`config.mk`:
```
export PLATFORM = ihp-sg13g2
export DESIGN_NAME = ifm_window_loader_flat
export DESIGN_NICKNAME = d
export VERILOG_FILES = /design/src/rtl/ifm_window_loader_if.sv /design/src/rtl/ifm_window_loader.sv /design/src/flat_wrapper.sv
export SDC_FILE = /design/constraint.sdc
export NUM_CORES = 1
export LEC_CHECK = 0
export ABC_CLOCK_PERIOD_IN_PS = 1800
export BUFFER_PORTS_ARGS = -buffer_cell sg13g2_buf_1
export CAP_MARGIN = 20
export CORE_UTILIZATION = 55
export DETAILED_ROUTE_END_ITERATION = 8
export PLACE_DENSITY = 0.88
export SLEW_MARGIN = 25
export SYNTH_ARGS = -nofsm -noshare
export SYNTH_HDL_FRONTEND = slang
export SYNTH_SLANG_ARGS = --single-unit
```
`constraint.sdc`:
```
create_clock -name clk -period 1.8 [get_ports clk]
set_input_delay 0 -clock clk [delete_from_list [all_inputs] [get_ports clk]]
set_output_delay 0 -clock clk [all_outputs]
set_load 0.005 [all_outputs]
```
`src/rtl/ifm_window_loader_if.sv`:
```
`default_nettype none
// ============================================================================
// ifm_window_loader_if : pixel stream in, sliding window out
// Revision: 1.0
// ============================================================================
interface ifm_window_loader_if #(
  parameter int TAPS  = 32,
  parameter int PIX_W = 4
);
  logic                    s_valid;
  logic                    s_ready;
  logic [PIX_W-1:0]        s_data;
  logic                    s_last;
  logic                    win_valid;
  logic [TAPS*PIX_W-1:0]   win_data;
  logic                    win_first;
  logic                    win_last;
  logic                    frame_done;

  modport master (
    output s_valid, s_data, s_last,
    input  s_ready, win_valid, win_data, win_first, win_last, frame_done
  );

  modport slave (
    input  s_valid, s_data, s_last,
    output s_ready, win_valid, win_data, win_first, win_last, frame_done
  );
endinterface
`default_nettype wire

```
`src/rtl/ifm_window_loader.sv`:
```
`default_nettype none
// ============================================================================
// ifm_window_loader : builds TAPS-pixel sliding windows from a pixel stream
// Revision: 1.0
// ============================================================================
module ifm_window_loader #(
  parameter int TAPS   = 32,
  parameter int PIX_W  = 4,
  parameter int STRIDE = 1
) (
  input  wire logic clk,
  input  wire logic rst_n,
  ifm_window_loader_if.slave bus
);
  localparam int              c_CNT_W  = $clog2(TAPS + 1);
  localparam int              c_WIN_W  = TAPS * PIX_W;
  localparam logic [c_CNT_W-1:0] c_TAPS   = c_CNT_W'(TAPS);
  localparam logic [c_CNT_W-1:0] c_STRIDE = c_CNT_W'(STRIDE);
  localparam logic [c_CNT_W-1:0] c_ONE    = c_CNT_W'(1);

  typedef enum logic [1:0] {
    S_IDLE  = 2'd0,
    S_FILL  = 2'd1,
    S_SLIDE = 2'd2,
    S_PAD   = 2'd3
  } state_t;

  state_t               r_state;
  logic [c_CNT_W-1:0]   r_fill_cnt;
  logic [c_CNT_W-1:0]   r_stride_cnt;
  logic [c_WIN_W-1:0]   r_store;
  logic [c_WIN_W-1:0]   r_win_data;
  logic                 r_win_valid;
  logic                 r_win_first;
  logic                 r_win_last;
  logic                 r_frame_done;
  logic                 r_s_ready;

  logic                 w_accept;
  logic [PIX_W-1:0]     w_pix;
  logic [c_WIN_W-1:0]   w_shifted;
  logic [c_CNT_W-1:0]   w_fill_inc;
  logic [c_CNT_W-1:0]   w_stride_inc;

  assign w_accept     = bus.s_valid & r_s_ready;
  assign w_pix        = (r_state == S_PAD) ? '0 : bus.s_data;
  assign w_fill_inc   = r_fill_cnt + c_ONE;
  assign w_stride_inc = r_stride_cnt + c_ONE;

  // Newest pixel enters at the top element; element 0 is always the oldest.
  generate
    if (TAPS == 1) begin : g_single_tap
      assign w_shifted = w_pix;
    end else begin : g_multi_tap
      assign w_shifted = {w_pix, r_store[c_WIN_W-1:PIX_W]};
    end
  endgenerate

  always_ff @(posedge clk or negedge rst_n) begin
    if (!rst_n) begin
      r_state      <= S_IDLE;
      r_fill_cnt   <= '0;
      r_stride_cnt <= '0;
      r_store      <= '0;
      r_win_data   <= '0;
      r_win_valid  <= 1'b0;
      r_win_first  <= 1'b0;
      r_win_last   <= 1'b0;
      r_frame_done <= 1'b0;
      r_s_ready    <= 1'b1;
    end else begin
      r_win_valid  <= 1'b0;
      r_win_first  <= 1'b0;
      r_win_last   <= 1'b0;
      r_frame_done <= 1'b0;
      case (r_state)
        S_IDLE, S_FILL: begin
          if (w_accept) begin
            r_store <= w_shifted;
            if (w_fill_inc == c_TAPS) begin
              r_win_valid  <= 1'b1;
              r_win_first  <= 1'b1;
              r_win_last   <= bus.s_last;
              r_win_data   <= w_shifted;
              r_stride_cnt <= '0;
              if (bus.s_last) begin
                r_frame_done <= 1'b1;
                r_fill_cnt   <= '0;
                r_state      <= S_IDLE;
              end else begin
                r_fill_cnt   <= w_fill_inc;
                r_state      <= S_SLIDE;
              end
            end else if (bus.s_last) begin
              r_fill_cnt <= w_fill_inc;
              r_s_ready  <= 1'b0;
              r_state    <= S_PAD;
            end else begin
              r_fill_cnt <= w_fill_inc;
              r_state    <= S_FILL;
            end
          end
        end
        S_SLIDE: begin
          if (w_accept) begin
            r_store <= w_shifted;
            if (w_stride_inc == c_STRIDE) begin
              r_win_valid  <= 1'b1;
              r_win_last   <= bus.s_last;
              r_win_data   <= w_shifted;
              r_stride_cnt <= '0;
            end else begin
              r_stride_cnt <= w_stride_inc;
            end
            // An incomplete trailing stride is dropped, never padded.
            if (bus.s_last) begin
              r_frame_done <= 1'b1;
              r_fill_cnt   <= '0;
              r_stride_cnt <= '0;
              r_state      <= S_IDLE;
            end
          end
        end
        S_PAD: begin
          r_store    <= w_shifted;
          r_fill_cnt <= w_fill_inc;
          if (w_fill_inc == c_TAPS) begin
            r_win_valid  <= 1'b1;
            r_win_first  <= 1'b1;
            r_win_last   <= 1'b1;
            r_win_data   <= w_shifted;
            r_frame_done <= 1'b1;
            r_fill_cnt   <= '0;
            r_stride_cnt <= '0;
            r_s_ready    <= 1'b1;
            r_state      <= S_IDLE;
          end
        end
        default: r_state <= S_IDLE;
      endcase
    end
  end

  assign bus.s_ready    = r_s_ready;
  assign bus.win_valid  = r_win_valid;
  assign bus.win_data   = r_win_data;
  assign bus.win_first  = r_win_first;
  assign bus.win_last   = r_win_last;
  assign bus.frame_done = r_frame_done;
endmodule
`default_nettype wire

```
`src/flat_wrapper.sv`:
```
// flat-port wrapper written by rule: the top's interface ports become plain ports
module ifm_window_loader_flat 
#(
  parameter int TAPS   = 32,
  parameter int PIX_W  = 4,
  parameter int STRIDE = 1
)
  (clk, rst_n, bus_s_valid, bus_s_data, bus_s_last, bus_s_ready, bus_win_valid, bus_win_data, bus_win_first, bus_win_last, bus_frame_done);
  ifm_window_loader_if #(.TAPS(TAPS), .PIX_W(PIX_W)) bus_i ();
  input  wire logic clk;
  input  wire logic rst_n;
  input wire logic [$bits(bus_i.s_valid)-1:0] bus_s_valid;
  input wire logic [$bits(bus_i.s_data)-1:0] bus_s_data;
  input wire logic [$bits(bus_i.s_last)-1:0] bus_s_last;
  output wire logic [$bits(bus_i.s_ready)-1:0] bus_s_ready;
  output wire logic [$bits(bus_i.win_valid)-1:0] bus_win_valid;
  output wire logic [$bits(bus_i.win_data)-1:0] bus_win_data;
  output wire logic [$bits(bus_i.win_first)-1:0] bus_win_first;
  output wire logic [$bits(bus_i.win_last)-1:0] bus_win_last;
  output wire logic [$bits(bus_i.frame_done)-1:0] bus_frame_done;
  assign bus_i.s_valid = bus_s_valid;
  assign bus_i.s_data = bus_s_data;
  assign bus_i.s_last = bus_s_last;
  assign bus_s_ready = bus_i.s_ready;
  assign bus_win_valid = bus_i.win_valid;
  assign bus_win_data = bus_i.win_data;
  assign bus_win_first = bus_i.win_first;
  assign bus_win_last = bus_i.win_last;
  assign bus_frame_done = bus_i.frame_done;
  ifm_window_loader #(.TAPS(TAPS), .PIX_W(PIX_W), .STRIDE(STRIDE)) u_core (.clk(clk), .rst_n(rst_n), .bus(bus_i));
endmodule
```
==> results of run 1 <==
final cells by class:
cell class / count / share of cell area, %
inverters: 10 / 0.236
flip-flops and latches: 271 / 57.6
clock buffers: 49 / 8.80
repair buffers: 256 / 8.73
multi-input cells: 366 / 24.6
clock inverters: 1 / 0.0236
metal layers:
layer	up-vias	part of all wire, %
Metal4	0	1.9
Metal2	2790	56
Metal1	3192	-
Metal5	-	0
Metal3	100	43
cells in the final DEF, fill, tap and decap left out:
cell type,count
xnor2_1,2
o21ai_1,20
dlygate4sd3_1,6
nor2_2,1
a21oi_2,1
or2_1,3
and3_2,1
buf_1,228
buf_8,13
nor4_2,2
nand2b_1,3
or3_1,1
buf_2,18
a21oi_1,8
nand3b_1,1
and2_1,2
nor3_1,1
inv_1,11
dfrbpq_1,271
and4_1,1
nand3_1,5
and4_2,1
mux2_1,251
nand2_2,2
nand4_1,1
a221oi_1,7
and3_1,2
a22oi_1,5
buf_16,40
nand2_1,24
nor2_1,12
nor2b_1,9
flip-flops by register name (all words and copies together), names as in the netlist:
name / count
u_core.bus.frame_done: 1
u_core.bus.s_ready: 1
u_core.bus.win_data: 128
u_core.bus.win_first: 1
u_core.bus.win_last: 1
u_core.bus.win_valid: 1
u_core.r_fill_cnt: 6
u_core.r_state: 2
u_core.r_store: 124
u_core.r_stride_cnt: 6
path summary, 6_finish.rpt:
check | endpoint | slack [ns]
max | u_core.bus.win_data[92] | 0.21
min | u_core.r_store[38] | 0.09
max reg2reg | u_core.bus.win_data[92] | 0.21
min reg2reg | u_core.bus.win_data[43] | 0.31
max in group asynchronous | u_core.bus.win_data[126] | 1.04
min in group clk | u_core.r_store[125] | 0.27
worst register-to-register path, stage by stage, from the launching register on:
cell	delay (ns)
dfrbpq_1	0.25
and3_2	0.19
and4_2	0.22
nor2_2	0.04
a21oi_2	0.12
buf_8	0.11
buf_1	0.12
buf_1	0.20
mux2_1	0.21
power by group:
| part | internal [W] | switching [W] |
|---|---|---|
| clock network | 0.00358 | 0.00175 |
| logic | 0.00161 | 0.000993 |
| registers | 0.00986 | 0.000593 |
per-stage QoR:
| step | total power (W) | std cells | instance area [um^2] |
|---|---|---|---|
| finish | 0.0184 | 953 | 23000 |
| global route | 0.0190 | 953 | 23000 |
| CTS | 0.0185 | 953 | 23000 |
| detailed placement | 0.0131 | 897 | 20900 |
| global placement | 0.0130 | 897 | 20900 |
| floorplan | 0.0125 | 686 | 19700 |
logic make-up after synthesis:
logic type,count (synthesis),synth area share [%]
muxes,251,23.1
buffers and inverters,49,3.81
AOI/OAI and AO/OA,41,2.16
and+or+nand+nor,72,3.31
DFF,271,67.4
xor gates and xnor gates,2,0.147
repair_timing:
item / in CTS / in global routing
resized for setup: 0 / 0
endpoints found under the setup margin: 0 / 0
hold endpoints to repair: 10 / 0
setup buffers: 0 / 0
hold buffers: 6 / 0
==> impl_metrics.py, run 1 <==
metrics = {
    "final_layout": {
        "multiInputGateArea_um2": 5660,
        "nFillCells": 1401,
        "layout-drive-gt1-share_pct": 8.29,
        "antenna_cells": 0,
        "area_delta_synth_final_pct": 17.0,
        "seq_area_um2": 13300,
        "fin_util_pct": 65.9,
        "num-nets-final": 956,
    },
    "place": {
        "numPortBuffers": 140,
        "pre_cts_slack_ns": 0.212,
        "gp_congestion": 0.530,
        "hpwl_um": 22600,
    },
    "routing": {
        "drtIter0Drc": 304,
        "drt-metal2-wl_um": 17700,
        "wl_metal3_um": 13600,
        "drc": 0,
        "antenna_left": 0,
        "via_count": 6082,
        "viasPerCell": 6.38,
        "firstDrtPassIters": 4,
        "wl_um": 31900,
        "wl_metal4_um": 601,
        "post_drt_wl_per_cell_um": 33.4,
    },
    "setup_path": {
        "arrival_ns": 1.77,
        "crit_top_cell": "buf_1",
        "critPathLaunch": "u_core.r_fill_cnt[0]",
        "cp_max_fo": 8,
        "cp.depth": 8,
        "cp.buffers_inverters": 3,
        "cp_slowest_cell": "dfrbpq_1",
        "critPathTopFamily": "simple AND/OR/NAND/NOR gates",
        "required_ns": 1.98,
        "critPathKind": "reg -> reg",
        "crit_path_cell_trace": "and3_2 -> and4_2 -> nor2_2 -> a21oi_2 -> buf_8 -> buf_1 -> buf_1 -> mux2_1",
        "end_kind": "flip-flop",
        "startpoint_type": "flip-flop",
        "critPathMaxStageDelay_ns": 0.25,
        "reg2reg_from": "u_core.r_fill_cnt[0]",
        "r2r_cells": 8,
    },
    "grt": {
        "antenna_found_initial": 0,
        "metal3_usage_pct": 12.6,
        "grt-ovfl-total": 0,
        "metal2_usage_pct": 21.9,
        "grt_pass1_wl_um": 49600,
        "track_usage_pct": 8.39,
        "grt_pass1_vias": 6583,
        "grt_max_degree": 9,
        "grt-busiest-layer": "Metal2",
        "metal4_usage_pct": 0.148,
    },
    "clock_network": {
        "cts.sinks": 271,
        "cts_tree": "built",
        "clockBufferDepth": 3,
        "clock_latency_ns": 0.30,
        "htreeDepth": 3,
        "clk_pin_slew_ns": 0.02,
        "tritoncts.num_buffers": 43,
        "cts_root_buf": "buf_8",
    },
    "floorplanning": {
        "io_pins": 141,
        "core_um2": 34900,
        "die_area_um2": 50300,
        "die_w_um": 224,
        "start_util_pct": 56.3,
        "tap_cells": 0,
        "die_y_um": 224,
        "placementRows": 49,
    },
    "synth": {
        "synth_top_area_cell": "dfrbpq_1",
        "synth.top_cell.area_share_pct": 67.4,
        "yosysSeqAreaShare_pct": 67.4,
        "synth.distinct_cells": 32,
        "syn_inst": 686,
        "ys_seq_elements": 271,
        "syn_nets": 694,
        "yosysMostFrequentCell": "dfrbpq_1",
        "synth.top_cells.by_count": "271 x dfrbpq_1, 251 x mux2_1, 24 x nand2_1",
        "syn_area_um2": 19700,
        "syn_area_per_cell_um2": 28.7,
        "synth_warnings": 1,
        "synth.top_cells.by_area": "dfrbpq_1 67%, mux2_1 23%, buf_16 1.4%",
        "ys.flop_type": "dfrbpq_1",
    },
    "run_status": {
        "outcome": "finished clean",
    },
    "timing": {
        "setup_viol": 0,
        "drv_fanout": 0,
        "worst_slack_ns": 0.211,
        "hold-worst-slack_ns": 0.0949,
        "final_max_slew_viol_count": 0,
        "min_period_over_period_pct": 88.3,
        "finalHoldViolCount": 0,
        "tns_ns": 0,
        "rsz0062_at_grt": "no",
        "worst_pin_slew_ns": 0.491,
        "period_needed_ns": 1.59,
        "fmax_ghz": 0.629,
        "slew_headroom_pct": 80.4,
        "fin_worst_skew_ns": 0.00873,
    },
    "power": {
        "peakVddDrop_v": 0.00794,
        "leakage_nw": 946,
        "pwr_density_cell_nw_per_um2": 798,
    },
    "worst_hold_path": {
        "hold_path.class": "in -> async",
    },
    "job": {
        "drv_cap": 0,
    },
}
No activity file was read; power rests on OpenSTA's default activity.
==> inputs of run 2 (changes only) <==
- RECOVER_POWER: default -> 50
==> run 2 against run 1 <==
Compared with the run above: routed wire length barely moved; hold slack got worse by 0.028 ns; first-iteration DRC count rose by 0.33%; critical path type unchanged.
==> impl_metrics.py, run 2 (synthesized netlist as in run 1, its figures left out) <==
metrics = {
    "final_layout": {
        "nFillCells": 1404,
        "area_delta_synth_final_pct": 16.9,
        "stdcell_area_um2": 23000,
        "layout-drive-gt1-share_pct": 7.66,
        "layout_commonest_cell": "dfrbpq_1",
        "num-nets-final": 956,
        "antenna_cells": 0,
        "layout.cells.non_filler": 953,
        "largest_reg_flops": 128,
        "seq_area_um2": 13300,
        "multiInputGateArea_um2": 5660,
        "layout_common_cells": "271 x dfrbpq_1, 251 x mux2_1, 234 x buf_1",
    },
    "power": {
        "p_comb_share_pct": 14.1,
        "seqPwrFrac_pct": 56.9,
        "power_w": 0.0184,
        "peakVddDrop_v": 0.00794,
        "sw_frac_of_total_pct": 18.2,
        "pwr_density_cell_nw_per_um2": 799,
        "netSwitchingPower_w": 0.00334,
        "leakage_nw": 946,
        "p_int_w": 0.0150,
        "clkPwrFrac_pct": 29.0,
    },
    "clock_network": {
        "tritoncts.num_buffers": 43,
        "hold_buffers": 6,
        "clock_latency_ns": 0.30,
        "clockBufferDepth": 3,
        "clk_pin_slew_ns": 0.02,
        "cts_setup_buffers": 0,
        "cts_resized": 0,
        "cts.sinks": 271,
        "cts_root_buf": "buf_8",
        "htreeDepth": 3,
        "cts_tree": "built",
    },
    "worst_hold_path": {
        "hold_path.class": "in -> async",
    },
    "floorplanning": {
        "die_y_um": 224,
        "die_area_um2": 50300,
        "start_util_pct": 56.3,
        "die_w_um": 224,
        "placementRows": 49,
        "core_um2": 34900,
        "io_pins": 141,
        "tap_cells": 0,
    },
    "timing": {
        "fin_worst_skew_ns": 0.00871,
        "drv_fanout": 0,
        "tns_ns": 0,
        "setup_viol": 0,
        "worst_pin_slew_ns": 0.493,
        "finalHoldViolCount": 0,
        "final_max_slew_viol_count": 0,
        "slew_headroom_pct": 80.3,
        "period_needed_ns": 1.59,
        "min_period_over_period_pct": 88.2,
        "rsz0062_at_grt": "no",
        "fmax_ghz": 0.630,
    },
    "grt": {
        "grt_pass1_vias": 6583,
        "grt-ovfl-total": 0,
        "track_usage_pct": 8.39,
        "antenna_found_initial": 0,
        "grt_max_degree": 9,
        "grt_pass1_wl_um": 49600,
    },
    "setup_path": {
        "cp.buffers_inverters": 3,
        "cp_slowest_cell": "dfrbpq_1",
        "startpoint_type": "flip-flop",
        "critPathTopFamily": "simple AND/OR/NAND/NOR gates",
        "cp_max_fo": 8,
        "critPathKind": "reg -> reg",
        "crit_top_cell": "buf_1",
        "required_ns": 1.98,
        "arrival_ns": 1.76,
        "crit_path_cell_trace": "and3_2 -> and4_2 -> nor2_2 -> a21oi_2 -> buf_8 -> buf_1 -> buf_1 -> mux2_1",
        "end_kind": "flip-flop",
        "critPathMaxStageDelay_ns": 0.25,
    },
    "routing": {
        "drtIter0Drc": 305,
        "antenna_left": 0,
        "firstDrtPassIters": 4,
        "post_drt_wl_per_cell_um": 33.5,
        "viasPerCell": 6.37,
        "via_count": 6073,
        "drc": 0,
        "wl_um": 31900,
    },
    "place": {
        "numPortBuffers": 140,
        "dp_cells": 897,
        "place_area_um2": 20900,
        "gp_congestion": 0.530,
        "hpwl_um": 22600,
    },
    "run_status": {
        "outcome": "finished clean",
    },
    "job": {
        "drv_cap": 0,
    },
}
-- run 2: cell types whose count changed in the layout (fill, tap and decap cells not counted) --
| cell | change |
|---|---|
| buf_1 | +6 |
| buf_2 | -5 |
| buf_8 | -1 |
-- run 2: metal layers --
metal	up-vias	global-route usage [%]	routed length, um
Metal1	3188	-	-
Metal2	2772	21.9	17700
Metal3	111	12.6	13500
Metal4	2	0.148	684
Metal5	-	0	14
-- run 2: power groups by stage --
stage | Clock, W | Sequential, W | Combinational (W)
final | 0.00533 | 0.0105 | 0.00260
after floorplan | 0 | 0.0103 | 0.00225
after detailed placement | 0 | 0.0105 | 0.00260
after CTS | 0.00536 | 0.0105 | 0.00263
after global routing | 0.00558 | 0.0106 | 0.00280
after global placement | 0 | 0.0105 | 0.00251
-- run 2: cell type report --
class                      instances  share of cell area, %
inverter                          10                  0.237
sequential                       271                   57.7
clock buffer                      49                   8.81
timing repair buffer             256                   8.63
clock inverter                     1                 0.0237
multi-input combinational        366                   24.6
-- run 2: path summary, 6_finish.rpt --
check | endpoint | slack (ns) | depth (start not counted) | startpoint
min in group clk | u_core.r_store[125] | 0.27 | 4 | bus_s_data[1]
max | u_core.bus.win_data[92] | 0.21 | 8 | u_core.r_fill_cnt[0]
max in group asynchronous | u_core.bus.win_data[95] | 0.91 | 5 | rst_n
min reg2reg | u_core.r_fill_cnt[5] | 0.31 | 2 | u_core.r_fill_cnt[5]
min | u_core.r_store[38] | 0.07 | 1 | rst_n
max reg2reg | u_core.bus.win_data[92] | 0.21 | 8 | u_core.r_fill_cnt[0]
-- run 2: metrics by stage --
stage	hold WS, ns	utilization [%]	worst slack [ns]
6_report	0.0673	65.8	0.213
5_1_grt	0.0513	65.8	0.114
4_1_cts	0.0824	65.9	0.213
3_5_place_dp	0.192	59.8	0.212
3_3_place_gp	0.185	59.8	0.285
2_1_floorplan	0.0815	-	0.548
